<file path="src/rtl/btn_pkg.sv">
// Shared types and board constants for the push-button conditioner.
package btn_pkg;

  typedef enum logic [1:0] {
    IDLE        = 2'd0,
    PRESS_CHK   = 2'd1,
    HELD        = 2'd2,
    RELEASE_CHK = 2'd3
  } btn_state_t;

  localparam int unsigned CLK_HZ = 100_000_000;

  // Converts a duration in milliseconds to board clock cycles.
  function automatic int unsigned ms_to_cycles(input int unsigned ms);
    return ms * (CLK_HZ / 1000);
  endfunction

endpackage

</file>
<file path="src/rtl/sync_2ff.sv">
// Two-flop synchronizer bringing an asynchronous level into the cp domain.
module sync_2ff (
  input  logic cp,
  input  logic rst_n,
  input  logic d,
  output logic q
);

  logic s1;

  // NOTE: non-blocking assignments make both flops sample their old values on
  // the same edge; blocking ones would collapse the chain into a single flop.
  always_ff @(posedge cp) begin
    if (!rst_n) begin
      s1 <= 1'b0;
      q  <= 1'b0;
    end else begin
      s1 <= d;
      q  <= s1;
    end
  end

endmodule

</file>
<file path="src/rtl/btn_debounce_pulse.sv">
// Debounces a raw push-button and emits registered press/release/auto-repeat
// pulses; step_pulse is the clock enable for downstream experiments.
module btn_debounce_pulse
  import btn_pkg::*;
#(
  parameter int unsigned DB_CYCLES         = ms_to_cycles(20),
  parameter bit          REPEAT_EN         = 1'b0,
  parameter int unsigned RPT_DELAY_CYCLES  = ms_to_cycles(500),
  parameter int unsigned RPT_PERIOD_CYCLES = ms_to_cycles(100)
) (
  input  logic cp,
  input  logic rst_n,
  input  logic btn_raw,
  output logic btn_level,
  output logic press_pulse,
  output logic release_pulse,
  output logic repeat_pulse,
  output logic step_pulse
);

  localparam int unsigned DB_W    = $clog2(DB_CYCLES + 1);
  localparam int unsigned RPT_MAX = (RPT_DELAY_CYCLES > RPT_PERIOD_CYCLES) ?
                                    RPT_DELAY_CYCLES : RPT_PERIOD_CYCLES;
  localparam int unsigned RPT_W   = $clog2(RPT_MAX + 1);

  localparam logic [DB_W-1:0]  DB_LAST    = DB_W'(DB_CYCLES - 1);
  localparam logic [RPT_W-1:0] DELAY_LAST = RPT_W'(RPT_DELAY_CYCLES - 1);
  localparam logic [RPT_W-1:0] PERIOD_LAST = RPT_W'(RPT_PERIOD_CYCLES - 1);

  btn_state_t       state;
  logic             s2;
  logic [DB_W-1:0]  db_cnt;
  logic [RPT_W-1:0] rpt_cnt;
  logic             rpt_armed;   // first repeat already issued in this hold
  logic [RPT_W-1:0] rpt_last;

  sync_2ff u_sync (
    .cp    (cp),
    .rst_n (rst_n),
    .d     (btn_raw),
    .q     (s2)
  );

  assign rpt_last   = rpt_armed ? PERIOD_LAST : DELAY_LAST;
  assign step_pulse = press_pulse | repeat_pulse;

  // Counters only advance while below their terminal value, where the FSM
  // either leaves the state or reloads them, so they can never wrap.
  always_ff @(posedge cp) begin
    if (!rst_n) begin
      state         <= IDLE;
      db_cnt        <= '0;
      rpt_cnt       <= '0;
      rpt_armed     <= 1'b0;
      btn_level     <= 1'b0;
      press_pulse   <= 1'b0;
      release_pulse <= 1'b0;
      repeat_pulse  <= 1'b0;
    end else begin
      press_pulse   <= 1'b0;
      release_pulse <= 1'b0;
      repeat_pulse  <= 1'b0;

      unique case (state)
        IDLE: begin
          if (s2) begin
            state  <= PRESS_CHK;
            db_cnt <= '0;
          end
        end

        PRESS_CHK: begin
          if (!s2) begin
            state <= IDLE;
          end else if (db_cnt == DB_LAST) begin
            state       <= HELD;
            press_pulse <= 1'b1;
            btn_level   <= 1'b1;
            rpt_cnt     <= '0;
            rpt_armed   <= 1'b0;
          end else begin
            db_cnt <= db_cnt + 1'b1;
          end
        end

        HELD: begin
          if (!s2) begin
            state  <= RELEASE_CHK;
            db_cnt <= '0;
          end else if (REPEAT_EN) begin
            if (rpt_cnt == rpt_last) begin
              repeat_pulse <= 1'b1;
              rpt_cnt      <= '0;
              rpt_armed    <= 1'b1;
            end else begin
              rpt_cnt <= rpt_cnt + 1'b1;
            end
          end
        end

        RELEASE_CHK: begin
          // A bounce back to 1 resumes the hold with the repeat count intact.
          if (s2) begin
            state <= HELD;
          end else if (db_cnt == DB_LAST) begin
            state         <= IDLE;
            release_pulse <= 1'b1;
            btn_level     <= 1'b0;
            rpt_cnt       <= '0;
            rpt_armed     <= 1'b0;
          end else begin
            db_cnt <= db_cnt + 1'b1;
          end
        end
      endcase
    end
  end

endmodule
</file>
<file path="config.mk">
export PLATFORM = asap7
export DESIGN_NAME = btn_debounce_pulse
export DESIGN_NICKNAME = d
export VERILOG_FILES = /design/src/rtl/btn_pkg.sv /design/src/rtl/sync_2ff.sv /design/src/rtl/btn_debounce_pulse.sv
export SDC_FILE = /design/constraint.sdc
export NUM_CORES = 1
export LEC_CHECK = 0
export BUFFER_PORTS_ARGS = -buffer_cell BUFx2_ASAP7_75t_R
export CORE_MARGIN = 1
export CORE_UTILIZATION = 40
export CORNER = TC
export DETAILED_ROUTE_END_ITERATION = 10
export PLACE_DENSITY = 0.69
export SYNTH_ARGS = -nofsm -noshare
export SYNTH_HDL_FRONTEND = slang
export SYNTH_HIERARCHICAL = 1
export SYNTH_MINIMUM_KEEP_SIZE = 0
export SYNTH_SLANG_ARGS = --single-unit
export TNS_END_PERCENT = 20
</file>
<file path="constraint.sdc">
# times in ps, capacitances in fF
create_clock -name cp -period 477 [get_ports cp]
set_clock_uncertainty 5 [all_clocks]
set_input_delay 95.4 -clock cp [delete_from_list [all_inputs] [get_ports cp]]
set_output_delay 95.4 -clock cp [all_outputs]
set_load 1 [all_outputs]
</file>
<file path="asap7_excerpts/config.mk">
# Some lines of asap7/config.mk
# The design's config.mk overrides what is set with ?=.
export DONT_USE_CELLS          = *x1p*_ASAP7* *xp*_ASAP7*
export DONT_USE_CELLS          += SDF* ICG*
export IO_PLACER_H             ?= M4
export IO_PLACER_V             ?= M5
export PLACE_DENSITY ?= 0.60
export MIN_ROUTING_LAYER       ?= M2
export MIN_CLK_ROUTING_LAYER   ?= M4
export MAX_ROUTING_LAYER       ?= M7
</file>
<file path="asap7_excerpts/tech.lef">
# Some lines of asap7/lef/asap7_tech_1x_201209.lef
LAYER M2
  TYPE ROUTING ;
  DIRECTION HORIZONTAL ;
  WIDTH 0.018 ;
  PITCH 0.045 0.036 ;
END M2
LAYER M3
  TYPE ROUTING ;
  DIRECTION VERTICAL ;
  PITCH 0.036 ;
  WIDTH 0.018 ;
END M3
LAYER M4
  TYPE ROUTING ;
  DIRECTION HORIZONTAL ;
  PITCH 0.048 ;
  WIDTH 0.024 ;
END M4
LAYER M5
  TYPE ROUTING ;
  DIRECTION VERTICAL ;
  PITCH 0.048 ;
  WIDTH 0.024 ;
END M5
LAYER M6
  TYPE ROUTING ;
  DIRECTION HORIZONTAL ;
  PITCH 0.064 ;
  WIDTH 0.032 ;
END M6
LAYER M7
  TYPE ROUTING ;
  DIRECTION VERTICAL ;
  PITCH 0.064 ;
  WIDTH 0.032 ;
  TYPE ROUTING ;
  DIRECTION VERTICAL ;
END M7
# Some lines of asap7/lef/asap7sc7p5t_28_R_1x_220121a.lef
SITE asap7sc7p5t
  CLASS CORE ;
  SIZE 0.054 BY 0.270 ;
END asap7sc7p5t
</file>
<file path="asap7_excerpts/setRC.tcl">
# Some lines of asap7/setRC.tcl
# Resistance in kohm and capacitance in fF, per um of wire. Final timing uses extracted values instead.
set_layer_rc -layer M2 -resistance 4.62311E-02 -capacitance 1.84542E-01
set_layer_rc -layer M3 -resistance 3.63251E-02 -capacitance 1.53955E-01
set_layer_rc -layer M4 -resistance 2.03083E-02 -capacitance 1.89434E-01
set_layer_rc -layer M5 -resistance 1.93005E-02 -capacitance 1.71593E-01
set_layer_rc -layer M6 -resistance 1.18619E-02 -capacitance 1.76146E-01
set_layer_rc -layer M7 -resistance 1.25311E-02 -capacitance 1.47030E-01
set_wire_rc -signal -resistance 3.23151E-02 -capacitance 1.73323E-01
set_wire_rc -clock -resistance 5.13971E-02 -capacitance 1.44549E-01
</file>
<file path="asap7_excerpts/cells.lib">
/* Excerpt of the cell library that the flow read, with its values unchanged. Cells: for some kinds
   of gate, the type with the most total area after synthesis (run 1). Some cells of the worst setup
   path after synthesis (run 1) are included. Some of that path's arcs have their delay table, with
   only the index points near the path's slews and loads. The other tables are samples, cut to their
   first index points. Units and nominal conditions, the same in each file, are given once.
   Everything else is left out. */
/* asap7/lib/NLDM/asap7sc7p5t_INVBUF_RVT_TT_nldm_220122.lib.gz */
library (asap7sc7p5t_INVBUF_RVT_TT_nldm_211120) {
  delay_model : table_lookup;
  capacitive_load_unit (1,ff);
  leakage_power_unit : "1pW";
  time_unit : "1ps";
  voltage_unit : "1V";
  nom_temperature : 25;
  nom_voltage : 0.7;
  operating_conditions (PVT_0P7V_25C) {
    process : 1;
    temperature : 25;
    voltage : 0.7;
  }
  lu_table_template (delay_template_7x7_x1) {
    variable_1 : input_net_transition;
    variable_2 : total_output_net_capacitance;
  }
  cell (BUFx6f_ASAP7_75t_R) {
    area : 0.1458;
    pin (Y) {
      direction : output;
      function : "A";
      timing () {
        related_pin : "A";
        timing_sense : positive_unate;
        timing_type : combinational;
        cell_fall (delay_template_7x7_x1) {
          index_1 ("20, 40, 80");
          index_2 ("5.76, 11.52, 23.04");
          values ( \
            "23.4789, 27.2467, 33.9522", \
            "29.6023, 33.501, 40.2615", \
            "38.1133, 42.1747, 49.1103" \
          );
        }
      }
    }
    pin (A) {
      direction : input;
      capacitance : 1.20287;
    }
  }
}
/* asap7/lib/NLDM/asap7sc7p5t_OA_RVT_TT_nldm_211120.lib.gz */
library (asap7sc7p5t_OA_RVT_TT_nldm_211120) {
  lu_table_template (delay_template_7x7_x1) {
    variable_1 : input_net_transition;
    variable_2 : total_output_net_capacitance;
  }
  cell (OAI21x1_ASAP7_75t_R) {
    area : 0.11664;
    pin (Y) {
      direction : output;
      function : "(!A1 * !A2) + (!B)";
      timing () {
        related_pin : "A2";
        timing_sense : negative_unate;
        timing_type : combinational;
        cell_rise (delay_template_7x7_x1) {
          index_1 ("20, 40");
          index_2 ("0.72, 1.44");
          values ( \
            "14.1583, 17.2087", \
            "17.7709, 21.4119" \
          );
        }
      }
    }
    pin (A1) {
      direction : input;
      capacitance : 1.1124;
    }
    pin (A2) {
      direction : input;
      capacitance : 0.952497;
    }
    pin (B) {
      direction : input;
      capacitance : 1.25069;
    }
  }
}
/* asap7/lib/NLDM/asap7sc7p5t_SEQ_RVT_TT_nldm_220123.lib */
library (asap7sc7p5t_SEQ_RVT_TT_nldm_220123) {
  lu_table_template (delay_template_7x7) {
    variable_1 : input_net_transition;
    variable_2 : total_output_net_capacitance;
  }
  power_lut_template (passive_power_template_7x1) {
    variable_1 : input_transition_time;
  }
  cell (DFFHQNx1_ASAP7_75t_R) {
    area : 0.2916;
    leakage_power () {
      value : 229.737;
    }
    pin (QN) {
      direction : output;
      function : "IQN";
      timing () {
        related_pin : "CLK";
        timing_sense : non_unate;
        timing_type : rising_edge;
        cell_fall (delay_template_7x7) {
          index_1 ("5, 10");
          index_2 ("1.44, 2.88, 5.76");
          values ( \
            "50.6291, 58.9449, 71.3712", \
            "52.3665, 60.6831, 73.1098" \
          );
        }
      }
    }
    pin (CLK) {
      direction : input;
      capacitance : 0.474736;
      internal_power () {
        when : "(!D * !QN)";
        fall_power (passive_power_template_7x1) {
          index_1 ("5, 10");
          values ( \
            "0.573837, 0.570405" \
          );
        }
      }
    }
    pin (D) {
      direction : input;
      capacitance : 0.558822;
    }
    ff (IQN,IQNN) {
      clocked_on : "CLK";
      next_state : "!D";
    }
  }
}
/* asap7/lib/NLDM/asap7sc7p5t_SIMPLE_RVT_TT_nldm_211120.lib.gz */
library (asap7sc7p5t_SIMPLE_RVT_TT_nldm_211120) {
  lu_table_template (delay_template_7x7_x1) {
    variable_1 : input_net_transition;
    variable_2 : total_output_net_capacitance;
  }
  power_lut_template (power_template_7x7_x1) {
    variable_1 : input_transition_time;
    variable_2 : total_output_net_capacitance;
  }
  cell (AND3x1_ASAP7_75t_R) {
    area : 0.08748;
    leakage_power () {
      value : 100.76;
    }
    pin (Y) {
      direction : output;
      function : "(A * B * C)";
      internal_power () {
        related_pin : "C";
        rise_power (power_template_7x7_x1) {
          index_1 ("5, 10");
          index_2 ("0.72, 1.44, 2.88");
          values ( \
            "0.0961498, 0.100344, 0.104852", \
            "0.092988, 0.09699, 0.101525" \
          );
        }
      }
    }
    pin (A) {
      direction : input;
      capacitance : 0.589755;
    }
    pin (B) {
      direction : input;
      capacitance : 0.553015;
    }
    pin (C) {
      direction : input;
      capacitance : 0.55229;
    }
  }
  cell (NAND2x1_ASAP7_75t_R) {
    area : 0.08748;
    leakage_power () {
      value : 91.2355;
    }
    pin (Y) {
      direction : output;
      function : "(!A) + (!B)";
    }
    pin (A) {
      direction : input;
      capacitance : 0.990183;
    }
    pin (B) {
      direction : input;
      capacitance : 0.990331;
    }
  }
  cell (OR4x1_ASAP7_75t_R) {
    area : 0.10206;
    pin (Y) {
      direction : output;
      function : "(A) + (B) + (C) + (D)";
      timing () {
        related_pin : "A";
        timing_sense : positive_unate;
        timing_type : combinational;
        cell_fall (delay_template_7x7_x1) {
          index_1 ("10, 20, 40, 80");
          index_2 ("1.44, 2.88, 5.76, 11.52");
          values ( \
            "36.6141, 43.2247, 54.2586, 73.9771", \
            "38.9533, 45.5377, 56.5837, 76.3293", \
            "44.657, 51.1899, 62.2446, 81.9758", \
            "53.5045, 60.4767, 71.8602, 91.7959" \
          );
        }
      }
    }
    pin (A) {
      direction : input;
      capacitance : 0.596175;
    }
    pin (B) {
      direction : input;
      capacitance : 0.551855;
    }
    pin (C) {
      direction : input;
      capacitance : 0.547777;
    }
    pin (D) {
      direction : input;
      capacitance : 0.567232;
    }
  }
}
</file>
### Use of the excerpt's cells after synthesis (run 1)

Instances and area
* DFFHQNx1: number 28, area of all instances 8.165 µm²
* AND3x1: number 17, area of all instances 1.487 µm²
* NAND2x1: number 12, area of all instances 1.050 µm²
* OR4x1: number 10, area of all instances 1.021 µm²
* OAI21x1: number 6, area of all instances 0.700 µm²
* BUFx6f: number 1, area of all instances 0.146 µm²
* other types (24): number 88, area of all instances 7.713 µm²
* all cells: number 162, area of all instances 20.281 µm²

### Slew, load and delay along the worst setup path after synthesis (run 1)

No wires, ideal clock.

* path kind: register to register
* clock arrival at the launching flip-flop: 0.0 ps

Arcs
* DFFHQNx1: arc CLK to QN, edges rise to fall, input transition 0.0 ps, load capacitance 2.89 fF, arc delay 57.2 ps
* OR4x1: arc A to Y, edges fall to fall, input transition 35.0 ps, load capacitance 3.58 fF, arc delay 52.5 ps
* OR5x1: arc D to Y, edges fall to fall, input transition 33.4 ps, load capacitance 1.20 fF, arc delay 53.3 ps
* BUFx6f: arc A to Y, edges fall to fall, input transition 20.0 ps, load capacitance 6.66 fF, arc delay 24.1 ps
* OR3x2: arc B to Y, edges fall to fall, input transition 12.4 ps, load capacitance 3.01 fF, arc delay 40.4 ps
* OAI21x1: arc A2 to Y, edges fall to rise, input transition 20.2 ps, load capacitance 0.58 fF, arc delay 13.6 ps
* AND3x2: arc C to Y, edges rise to rise, input transition 19.6 ps, load capacitance 0.56 fF, arc delay 28.6 ps

* data arrival time: 269.7 ps
* required time: 451.8 ps
* slack: 182.2 ps

==> Flow_metrics.wiki, run 1 <==
{| class="wikitable"
! Metric !! Value
|-
| Latest clock arrival within the worst-skew pair || 54 ps
|-
| Worst VDD drop || 1140 µV
|-
| Sequential fraction of the synthesis area || 40.3%
|-
| Top cell by count, worst path || OR4x1_ASAP7_75t_R
|-
| DRT iter0 DRCs || 17
|-
| Most frequent cells in the layout || 28 x DFFHQNx1_ASAP7_75t_R, 19 x INVx1_ASAP7_75t_R, 17 x AND3x1_ASAP7_75t_R, 12 x NAND2x1_ASAP7_75t_R, 10 x OR4x1_ASAP7_75t_R
|-
| HPWL after detailed placement || 221 µm
|-
| Count of warnings emitted by yosys || 33
|-
| Crit Reg-Reg Endpoint || db_cnt[2]$_SDFFE_PN0P_
|-
| Clock sink count || 28
|-
| Width of the chip || 9.12 µm
|-
| Switch Pwr || 0.0241 mW
|-
| Cells on worst reg2reg path || 5
|-
| Inserted Clock Buffers || 3
|-
| Routability cong. || 0.486
|-
| Layout cell share with drive strength beyond 1 || 21.6%
|-
| Clock root buffer master || BUFx2_ASAP7_75t_R
|-
| Outcome || completed
|-
| M3 wire length || 157 µm
|-
| Combinational fraction of design power || 3.6%
|-
| Hold wc startpoint || btn_raw
|-
| CTS Hold Bufs || 0
|-
| Shortest period the worst path allows || 354 ps
|-
| Post-layout worst setup margin || 123 ps
|-
| Register-to-register setup slack || 123 ps
|-
| Worst-path cell chain || OR4x1 -> OR2x4 -> OR4x1 -> NAND3x1 -> AND3x1
|-
| Via count of the first global-routing pass || 1254
|-
| Largest driver fanout on the critical path || 20
|-
| First-pass GRT wire length || 520 µm
|-
| Critical path startpoint category || flop
|-
| Final routed wire length divided by cell count || 1.39 µm
|-
| RSZ-0062 raised after global routing || false
|-
| Cell leakage power || 18.9 nW
|-
| Fmax || 2820 MHz
|-
| Critical R2R Launch || db_cnt[0]$_SDFFE_PN0P_
|-
| Critical path capture point type || flop
|-
| Most common library cell in the layout ignoring fill and taps || DFFHQNx1_ASAP7_75t_R
|-
| Number of gates resized after CTS || 0
|-
| Power density of the placed cells || 4700 nW/µm²
|-
| Clock Pin Slew Worst Setup and Hold Paths || 50 ps
|-
| Synth Net Count || 165
|-
| Total inserted antenna cells || 0
|-
| Max Slew Vio Count || 0
|-
| Detailed Route WL || 298 µm
|-
| Flop pwr share || 67.9%
|-
| Arrival time at the worst endpoint || 396 ps
|-
| DR vias || 1301
|-
| GR Overflow Total || 0
|-
| Slowest library cell on the worst path || OR4x1_ASAP7_75t_R
|-
| Row Count || 26
|-
| Sink of the worst hold path || u_sync/s1$_SDFF_PN0_
|-
| Count of endpoints failing setup in the final report || 0
|-
| Post-Place Cells || 210
|-
| Maximum root-to-sink buffer count || 2
|-
| Number of detailed-routing iterations run before antenna repair || 3
|-
| Worst min path class || in2reg
|-
| Worst hold slack across all endpoints || 45.9 ps
|-
| Pin count of the biggest net entering global routing || 21
|-
| Number of antenna-violating nets in the routed design || 0
|-
| Number of design rule violations left after detail routing || 0
|-
| M2 Wirelength || 118 µm
|-
| Routed vias/inst || 6.08
|-
| Worst relative slew slack || 48.0%
|-
| Post-Place Worst Slack || 124 ps
|-
| CTS tree || done
|-
| Die boundary height || 9.12 µm
|-
| Post-synthesis average cell area || 0.125 µm²
|-
| Finished Layout Cells || 214
|-
| Hold Violations, Final || 0
|-
| Max incr delay on CP || 91 ps
|-
| Total die area || 83.2 µm²
|-
| Number of maximum-capacitance violations || 0
|-
| Tightest Pin Transition || 166 ps
|-
| M4 layer wire length in the routed design || 17 µm
|-
| Final worst-path cycle share || 74.3%
|-
| Worst path required time || 518 ps
|-
| Synthesized instance count || 162
|-
| Mapped Area || 20.3 µm²
|-
| Number of library cell types mapped by synthesis || 30
|-
| Fraction of power consumed by the clock network || 28.5%
|-
| Internal power contribution || 0.0777 mW
|-
| Setup TNS Final || 0 ps
|-
| Cell depth of the worst min-delay path || 2
|-
| Number of placed I/O pins || 8
|-
| Total power of the final layout || 0.102 mW
|-
| Area delta synth->final || 6.83%
|-
| Post-CTS setup buffer count || 0
|-
| Number of input and output port buffers inserted || 6
|-
| Count of nets after finishing || 166
|-
| Initial Util || 40.8%
|-
| Crit Path Category || reg2reg
|-
| Core Footprint || 49.7 µm²
|-
| Net Sw Frac || 23.7%
|-
| Deepest level of the CTS H-tree || 1
|-
| Total global routing track utilization || 4.55%
|-
| Yosys reg bits || 28
|}
layer usage:
| layer | vias to the layer above | track usage [%] | part of all wire (%) |
|---|---|---|---|
| M1 | 546 | - | - |
| M2 | 690 | 10.0 | 40 |
| M3 | 53 | 9.66 | 53 |
| M4 | 12 | 1.63 | 5.7 |
| M5 | 0 | 0.551 | 1.7 |
| M6 | 0 | 0 | 0 |
| M7 | - | 0 | 0 |
area by class of cell:
cell class | instances | area, µm²
well taps | 52 | 1.52
inverters | 20 | 0.889
fillers | 271 | 28.0
clock buffers | 3 | 0.219
flip-flops and latches | 28 | 8.16
clock inverters | 1 | 0.0729
repair buffers | 6 | 0.437
multi-input cells | 103 | 10.3
tie cells | 1 | 0.0437
Yosys cell counts:
library cell | n | area [µm²]
AND5x1_ASAP7_75t_R | 1 | 0.117
NOR2x1_ASAP7_75t_R | 6 | 0.525
XOR2x2_ASAP7_75t_R | 2 | 0.321
OR3x2_ASAP7_75t_R | 1 | 0.102
XNOR2x1_ASAP7_75t_R | 1 | 0.175
OAI21x1_ASAP7_75t_R | 6 | 0.700
OA21x2_ASAP7_75t_R | 2 | 0.204
OR4x1_ASAP7_75t_R | 10 | 1.02
AND2x2_ASAP7_75t_R | 6 | 0.525
OA211x2_ASAP7_75t_R | 6 | 0.700
BUFx6f_ASAP7_75t_R | 1 | 0.146
AND3x1_ASAP7_75t_R | 17 | 1.49
BUFx3_ASAP7_75t_R | 4 | 0.350
NAND2x1_ASAP7_75t_R | 12 | 1.05
INVx1_ASAP7_75t_R | 19 | 0.831
BUFx2_ASAP7_75t_R | 5 | 0.365
OR2x2_ASAP7_75t_R | 3 | 0.262
XNOR2x2_ASAP7_75t_R | 1 | 0.160
OR2x4_ASAP7_75t_R | 1 | 0.117
NAND3x1_ASAP7_75t_R | 2 | 0.321
AND4x1_ASAP7_75t_R | 3 | 0.306
AND3x2_ASAP7_75t_R | 1 | 0.102
AOI21x1_ASAP7_75t_R | 3 | 0.350
AO21x1_ASAP7_75t_R | 7 | 0.612
AND2x4_ASAP7_75t_R | 1 | 0.146
OR3x1_ASAP7_75t_R | 9 | 0.787
INVx2_ASAP7_75t_R | 1 | 0.0583
OR5x1_ASAP7_75t_R | 2 | 0.233
TIELOx1_ASAP7_75t_R | 1 | 0.0437
DFFHQNx1_ASAP7_75t_R | 28 | 8.16
cells by family (layout without fill, tap and decap cells):
group	count (synthesis)	after routing	share of synthesized area, %
AND/OR/NAND/NOR	75	75	35.0
buffers and inverters	30	30	8.63
XOR/XNOR	4	4	3.24
AO/OA/AOI/OAI	24	24	12.7
other	1	1	0.216
flip-flops	28	28	40.3
critical path, delay by kind of cell (launching register included):
| kind | cells | cell delay (ps) |
|---|---|---|
| DFF | 1 | 73 |
| and+or+nand+nor | 5 | 266 |
flip-flops by register name, indices dropped and copies added (netlist names):
name / count
btn_level: 1
db_cnt: 21
press_pulse: 1
release_pulse: 1
state: 2
u_sync/q: 1
u_sync/s1: 1
metrics by stage:
step                      utilization (%)  area [µm²]
after CTS                            43.6        21.7
after detailed placement             43.0        21.4
after global routing                 43.6        21.7
after global placement               43.0        21.4
final                                43.6        21.7
after floorplan                         -        20.3
power groups by stage:
stage / registers [mW] / logic [mW] / clock network [mW]
floorplan: 0.0724 / 0.00334 / 0
global placement: 0.0724 / 0.00364 / 0
detailed placement: 0.0724 / 0.00367 / 0
CTS: 0.0692 / 0.00368 / 0.0295
global route: 0.0692 / 0.00391 / 0.0309
finish: 0.0692 / 0.00369 / 0.0290
how the worst max path moves through the flow:
stage               slack [ps]              startpoint                 endpoint  depth (start not counted)
floorplan                  182  db_cnt[0]$_SDFFE_PN0P_  db_cnt[14]$_SDFFE_PN0P_                          6
global placement           132  db_cnt[0]$_SDFFE_PN0P_   db_cnt[2]$_SDFFE_PN0P_                          5
detailed placement         124  db_cnt[0]$_SDFFE_PN0P_   db_cnt[2]$_SDFFE_PN0P_                          5
CTS                        124  db_cnt[0]$_SDFFE_PN0P_   db_cnt[2]$_SDFFE_PN0P_                          5
global route               112  db_cnt[0]$_SDFFE_PN0P_   db_cnt[2]$_SDFFE_PN0P_                          5
finish                     123  db_cnt[0]$_SDFFE_PN0P_   db_cnt[2]$_SDFFE_PN0P_                          5
Note: power is estimated with default switching activity, not from simulation.
==> run 2, diff against run 1 <==
--- a/config.mk
+++ b/config.mk
@@ -10,7 +10,7 @@
 export CORE_UTILIZATION = 40
 export CORNER = TC
 export DETAILED_ROUTE_END_ITERATION = 10
-export PLACE_DENSITY = 0.69
+export PLACE_DENSITY = 0.71
 export SYNTH_ARGS = -nofsm -noshare
 export SYNTH_HDL_FRONTEND = slang
 export SYNTH_HIERARCHICAL = 1
==> constraint.sdc (replaced) <==
# times in ps, capacitances in fF
create_clock -name cp -period 310 [get_ports cp]
set_clock_uncertainty 5 [all_clocks]
set_input_delay 62 -clock cp [delete_from_list [all_inputs] [get_ports cp]]
set_output_delay 62 -clock cp [all_outputs]
set_load 1 [all_outputs]
==> Flow_metrics.wiki, run 2 (synthesis gave the netlist of run 1 again) <==
{| class="wikitable"
! Metric !! Value
|-
| Post-Place Cells || 217
|-
| Critical path capture point type || flop
|-
| Worst VDD drop || 2190 µV
|-
| Clock sink count || 28
|-
| Top cell by count, worst path || OR4x1_ASAP7_75t_R
|-
| Deepest level of the CTS H-tree || 1
|-
| Number of detailed-routing iterations run before antenna repair || 3
|-
| Total die area || 83.2 µm²
|-
| Post-place instance area || 22.0 µm²
|-
| Worst min path class || in2reg
|-
| Slowest library cell on the worst path || DFFHQNx1_ASAP7_75t_R
|-
| Post-layout worst setup margin || 5.41 ps
|-
| Arrival time at the worst endpoint || 347 ps
|-
| Routability cong. || 0.481
|-
| Inserted Clock Buffers || 3
|-
| Count of nets after finishing || 174
|-
| Tightest Pin Transition || 72.3 ps
|-
| Max Slew Vio Count || 0
|-
| Number of placed I/O pins || 8
|-
| Area delta synth->final || 10.3%
|-
| Registers with the most flip-flops || db_cnt: 21 flops, state: 2 flops
|-
| Largest register FFs || 21
|-
| Power density of the placed cells || 7030 nW/µm²
|-
| CTS tree || done
|-
| HPWL after detailed placement || 225 µm
|-
| Cell depth of the worst min-delay path || 2
|-
| Final routed wire length divided by cell count || 1.32 µm
|-
| Worst path required time || 352 ps
|-
| Post-Place Worst Slack || 7.14 ps
|-
| Sink of the worst hold path || u_sync/s1$_SDFF_PN0_
|-
| Most common library cell in the layout ignoring fill and taps || DFFHQNx1_ASAP7_75t_R
|-
| Latest clock arrival within the worst-skew pair || 54 ps
|-
| Number of maximum-capacitance violations || 0
|-
| Number of design rule violations left after detail routing || 0
|-
| CTS Hold Bufs || 0
|-
| Pin count of the biggest net entering global routing || 21
|-
| First-pass GRT wire length || 513 µm
|-
| M2 Wirelength || 119 µm
|-
| Crit Reg-Reg Endpoint || db_cnt[7]$_SDFFE_PN0P_
|-
| Area of all placed cells without fillers || 22.4 µm²
|-
| Width of the chip || 9.12 µm
|-
| Critical R2R Launch || db_cnt[3]$_SDFFE_PN0P_
|-
| M3 wire length || 156 µm
|-
| Initial Util || 40.8%
|-
| Layout cell share with drive strength beyond 1 || 25.3%
|-
| Number of gates resized after CTS || 0
|-
| Hold wc startpoint || btn_raw
|-
| Finished Layout Cells || 222
|-
| M4 layer wire length in the routed design || 14 µm
|-
| Maximum root-to-sink buffer count || 2
|-
| Register-to-register setup slack || 5 ps
|-
| Detailed Route WL || 294 µm
|-
| Most frequent cells in the layout || 28 x DFFHQNx1_ASAP7_75t_R, 19 x INVx1_ASAP7_75t_R, 17 x AND3x1_ASAP7_75t_R, 12 x NAND2x1_ASAP7_75t_R, 10 x OR4x1_ASAP7_75t_R
|-
| Final core occ || 45.0%
|-
| Critical path startpoint category || flop
|-
| Number of antenna-violating nets in the routed design || 0
|-
| Cell leakage power || 20.5 nW
|-
| Total power of the final layout || 0.157 mW
|-
| Critical path's top delay family || simple AND/OR/NAND/NOR gates
|-
| Total global routing track utilization || 4.49%
|-
| Outcome || completed
|-
| Cells on worst reg2reg path || 6
|-
| Largest driver fanout on the critical path || 20
|-
| Worst relative slew slack || 77.4%
|-
| Shortest period the worst path allows || 305 ps
|-
| Max incr delay on CP || 63 ps
|-
| Die boundary height || 9.12 µm
|-
| Setup TNS Final || 0 ps
|-
| DRT iter0 DRCs || 29
|-
| Count of endpoints failing setup in the final report || 0
|-
| Clock root buffer master || BUFx2_ASAP7_75t_R
|-
| Final worst-path cycle share || 98.3%
|-
| DR top layer || M5
|-
| Clock Pin Slew Worst Setup and Hold Paths || 51 ps
|-
| Register with the most flip-flops || db_cnt
|-
| Number of input and output port buffers inserted || 6
|-
| DR vias || 1354
|-
| Worst-path cell chain || OR4x1 -> OR2x4 -> OR4x1 -> BUFx3 -> NAND3x1 -> AND3x1
|-
| Total inserted antenna cells || 0
|-
| Core Footprint || 49.7 µm²
|-
| Crit Path Category || reg2reg
|-
| Hold Violations, Final || 0
|-
| Routed vias/inst || 6.10
|-
| Row Count || 26
|-
| Via count of the first global-routing pass || 1246
|-
| GR Overflow Total || 0
|-
| Worst path bufs/invs || 1
|-
| Worst hold slack across all endpoints || 11.8 ps
|-
| Fmax || 3280 MHz
|}
## run 2: cell types whose count changed in the layout (fill, tap and decap cells not counted), sizes merged
cell  delta
BUF      +8
## run 2: layout make-up
class                           instances  area, µm²
Fill cell                             259       27.3
Multi-Input combinational cell        103       10.3
Sequential cell                        28       8.16
Tap cell                               52       1.52
Timing Repair Buffer                   14       1.14
Inverter                               20      0.889
Clock buffer                            3      0.219
Clock inverter                          1     0.0729
Tie cell                                1     0.0437
## run 2: timing repair
item                                    4_1_cts  5_1_grt
setup buffers                                 0        1
endpoints found under the hold margin         0        0
endpoints found under the setup margin        0        2
## run 2: power breakdown
group	switching [mW]	leakage, nW	internal [mW]
Clock	0.0333	0.281	0.0115
Sequential	0.000262	6.14	0.106
Combinational	0.00377	14.1	0.00215
## run 2: metal layers
layer | GRT usage, % | vias to the layer above
M1 | - | 562
M2 | 9.95 | 737
M3 | 9.62 | 46
M4 | 1.58 | 9
M5 | 0.450 | 0
M6 | 0 | 0
M7 | 0 | -
## run 2: worst max path at each step
| stage | depth (start not counted) | from | to | slack, ps |
|---|---|---|---|---|
| after global placement | 6 | db_cnt[3]$_SDFFE_PN0P_ | db_cnt[2]$_SDFFE_PN0P_ | 12 |
| final | 6 | db_cnt[3]$_SDFFE_PN0P_ | db_cnt[7]$_SDFFE_PN0P_ | 5 |
| after global routing | 6 | db_cnt[3]$_SDFFE_PN0P_ | db_cnt[7]$_SDFFE_PN0P_ | -0.3 |
| after floorplan | 6 | db_cnt[0]$_SDFFE_PN0P_ | db_cnt[14]$_SDFFE_PN0P_ | 15 |
| after CTS | 6 | db_cnt[3]$_SDFFE_PN0P_ | db_cnt[2]$_SDFFE_PN0P_ | 5 |
| after detailed placement | 6 | db_cnt[3]$_SDFFE_PN0P_ | db_cnt[2]$_SDFFE_PN0P_ | 7 |
## run 2: worst reg2reg max path: cells and delay by family (launching register included)
| family | cells | stage delay [ps] |
|---|---|---|
| buf+inv | 1 | 36 |
| flops | 1 | 63 |
| simple gates | 5 | 193 |
==> run 3, diff against run 2 <==
--- a/config.mk
+++ b/config.mk
@@ -11,6 +11,8 @@
 export CORNER = TC
 export DETAILED_ROUTE_END_ITERATION = 10
 export PLACE_DENSITY = 0.71
+export RECOVER_POWER = 100
+export REMOVE_ABC_BUFFERS = 1
 export SYNTH_ARGS = -nofsm -noshare
 export SYNTH_HDL_FRONTEND = slang
 export SYNTH_HIERARCHICAL = 1
==> Flow_metrics.wiki, run 3 (synthesis gave the netlist of run 1 again) <==
{| class="wikitable"
! Metric !! Value
|-
| Outcome || completed
|-
| Worst relative slew slack || 77.4%
|-
| DR vias || 1336
|-
| Registers with the most flip-flops || db_cnt: 21 flops, state: 2 flops
|-
| CTS tree || done
|-
| Count of endpoints failing setup in the final report || 0
|-
| Number of detailed-routing iterations run before antenna repair || 2
|-
| Number of input and output port buffers inserted || 6
|-
| Tightest Pin Transition || 72.2 ps
|-
| Number of placed I/O pins || 8
|-
| Layout cell share with drive strength beyond 1 || 25.3%
|-
| Clock root buffer master || BUFx2_ASAP7_75t_R
|-
| Critical path capture point type || flop
|-
| RSZ-0062 raised after global routing || false
|-
| CTS Hold Bufs || 0
|-
| M4 layer wire length in the routed design || 14 µm
|-
| Detailed Route WL || 312 µm
|-
| Final worst-path cycle share || 94.5%
|-
| Row Count || 26
|-
| Area of all placed cells without fillers || 22.4 µm²
|-
| Total die area || 83.2 µm²
|-
| Fmax || 3410 MHz
|-
| Max incr delay on CP || 65 ps
|-
| Maximum root-to-sink buffer count || 2
|-
| Deepest level of the CTS H-tree || 1
|-
| Routed vias/inst || 6.02
|-
| Worst-path cell chain || OR4x1 -> OR2x4 -> OR4x1 -> BUFx3 -> NAND3x1 -> AND3x1
|-
| Slowest library cell on the worst path || DFFHQNx1_ASAP7_75t_R
|-
| Total inserted antenna cells || 0
|-
| Arrival time at the worst endpoint || 332 ps
|-
| Clock Pin Slew Worst Setup and Hold Paths || 47 ps
|-
| Number of gates resized after CTS || 0
|-
| Largest driver fanout on the critical path || 20
|-
| Latest clock arrival within the worst-skew pair || 52 ps
|-
| Die boundary height || 9.12 µm
|-
| M3 wire length || 165 µm
|-
| Cell leakage power || 20.3 nW
|-
| Width of the chip || 9.12 µm
|-
| Top cell by count, worst path || OR4x1_ASAP7_75t_R
|-
| Critical path startpoint category || flop
|-
| Post-Place Cells || 218
|-
| Shortest period the worst path allows || 293 ps
|-
| Via count of the first global-routing pass || 1282
|-
| Number of antenna-violating nets in the routed design || 0
|-
| Final routed wire length divided by cell count || 1.41 µm
|-
| Hold Violations, Final || 0
|-
| Worst path required time || 349 ps
|-
| Largest register FFs || 21
|-
| Pin count of the biggest net entering global routing || 21
|-
| M2 Wirelength || 124 µm
|-
| Register with the most flip-flops || db_cnt
|-
| Total global routing track utilization || 4.87%
|-
| Post-CTS setup buffer count || 0
|-
| Most common library cell in the layout ignoring fill and taps || DFFHQNx1_ASAP7_75t_R
|-
| Worst VDD drop || 1570 µV
|-
| First-pass GRT wire length || 549 µm
|-
| Post-place instance area || 22.1 µm²
|-
| Finished Layout Cells || 222
|-
| Count of nets after finishing || 174
|-
| Worst hold slack across all endpoints || 14.8 ps
|-
| Area delta synth->final || 10.3%
|-
| Number of maximum-capacitance violations || 0
|-
| Initial Util || 40.8%
|-
| Most frequent cells in the layout || 28 x DFFHQNx1_ASAP7_75t_R, 19 x INVx1_ASAP7_75t_R, 17 x AND3x1_ASAP7_75t_R, 12 x NAND2x1_ASAP7_75t_R, 12 x BUFx2_ASAP7_75t_R
|-
| Number of design rule violations left after detail routing || 0
|-
| Worst min path class || in2reg
|-
| Routability cong. || 0.487
|-
| Post-layout worst setup margin || 17.1 ps
|-
| DRT iter0 DRCs || 77
|-
| Inserted Clock Buffers || 3
|-
| GR Overflow Total || 0
|-
| Post-Place Worst Slack || 20.3 ps
|-
| Max Slew Vio Count || 0
|-
| Clock sink count || 28
|-
| Core Footprint || 49.7 µm²
|-
| Power density of the placed cells || 7150 nW/µm²
|-
| Crit Path Category || reg2reg
|-
| HPWL after detailed placement || 241 µm
|}
==> run 3: critical path, delay by kind of cell (launching register included) <==
family | cells | cell delay (ps)
simple gates | 5 | 173
flops | 1 | 65
buf+inv | 1 | 37
==> run 3: path summary, 6_finish.rpt <==
kind | startpoint | to | slack [ps] | cells past startpoint
setup / recovery | db_cnt[3]$_SDFFE_PN0P_ | db_cnt[7]$_SDFFE_PN0P_ | 17 | 6
hold / removal | btn_raw | u_sync/s1$_SDFF_PN0_ | 15 | 2
setup reg to reg | db_cnt[3]$_SDFFE_PN0P_ | db_cnt[7]$_SDFFE_PN0P_ | 17 | 6
hold reg to reg | db_cnt[3]$_SDFFE_PN0P_ | db_cnt[3]$_SDFFE_PN0P_ | 48 | 1
==> run 3: layout make-up <==
class,instances,area (µm²)
Clock buffer,4,0.335
Sequential cell,28,8.16
Tie cell,1,0.0437
Timing Repair Buffer,14,1.09
Fill cell,269,27.3
Multi-Input combinational cell,103,10.3
Inverter,20,0.889
Tap cell,52,1.52
==> run 3: power by group <==
part	internal, mW	switching (mW)
registers	0.106	0.000249
logic	0.00215	0.00382
clock network	0.0159	0.0316
total	0.124	0.0356
==> run 3: stage by stage <==
stage / utilization (%) / TNS (ps) / power, mW
after floorplan: - / -80.0 / 0.116
after global placement: 44.5 / 0 / 0.117
after detailed placement: 44.5 / 0 / 0.117
after CTS: 45.1 / 0 / 0.161
after global routing: 45.0 / 0 / 0.164
final: 45.0 / 0 / 0.160
==> run 3: per-layer routing <==
layer / part of all wire (%) / vias up / global-route usage, %
M7: 0 / - / 0
M3: 53 / 39 / 10.8
M2: 40 / 723 / 10.1
M6: 0 / 0 / 0
M1: - / 562 / -
M4: 4.5 / 12 / 1.58
M5: 2.2 / 0 / 0.951
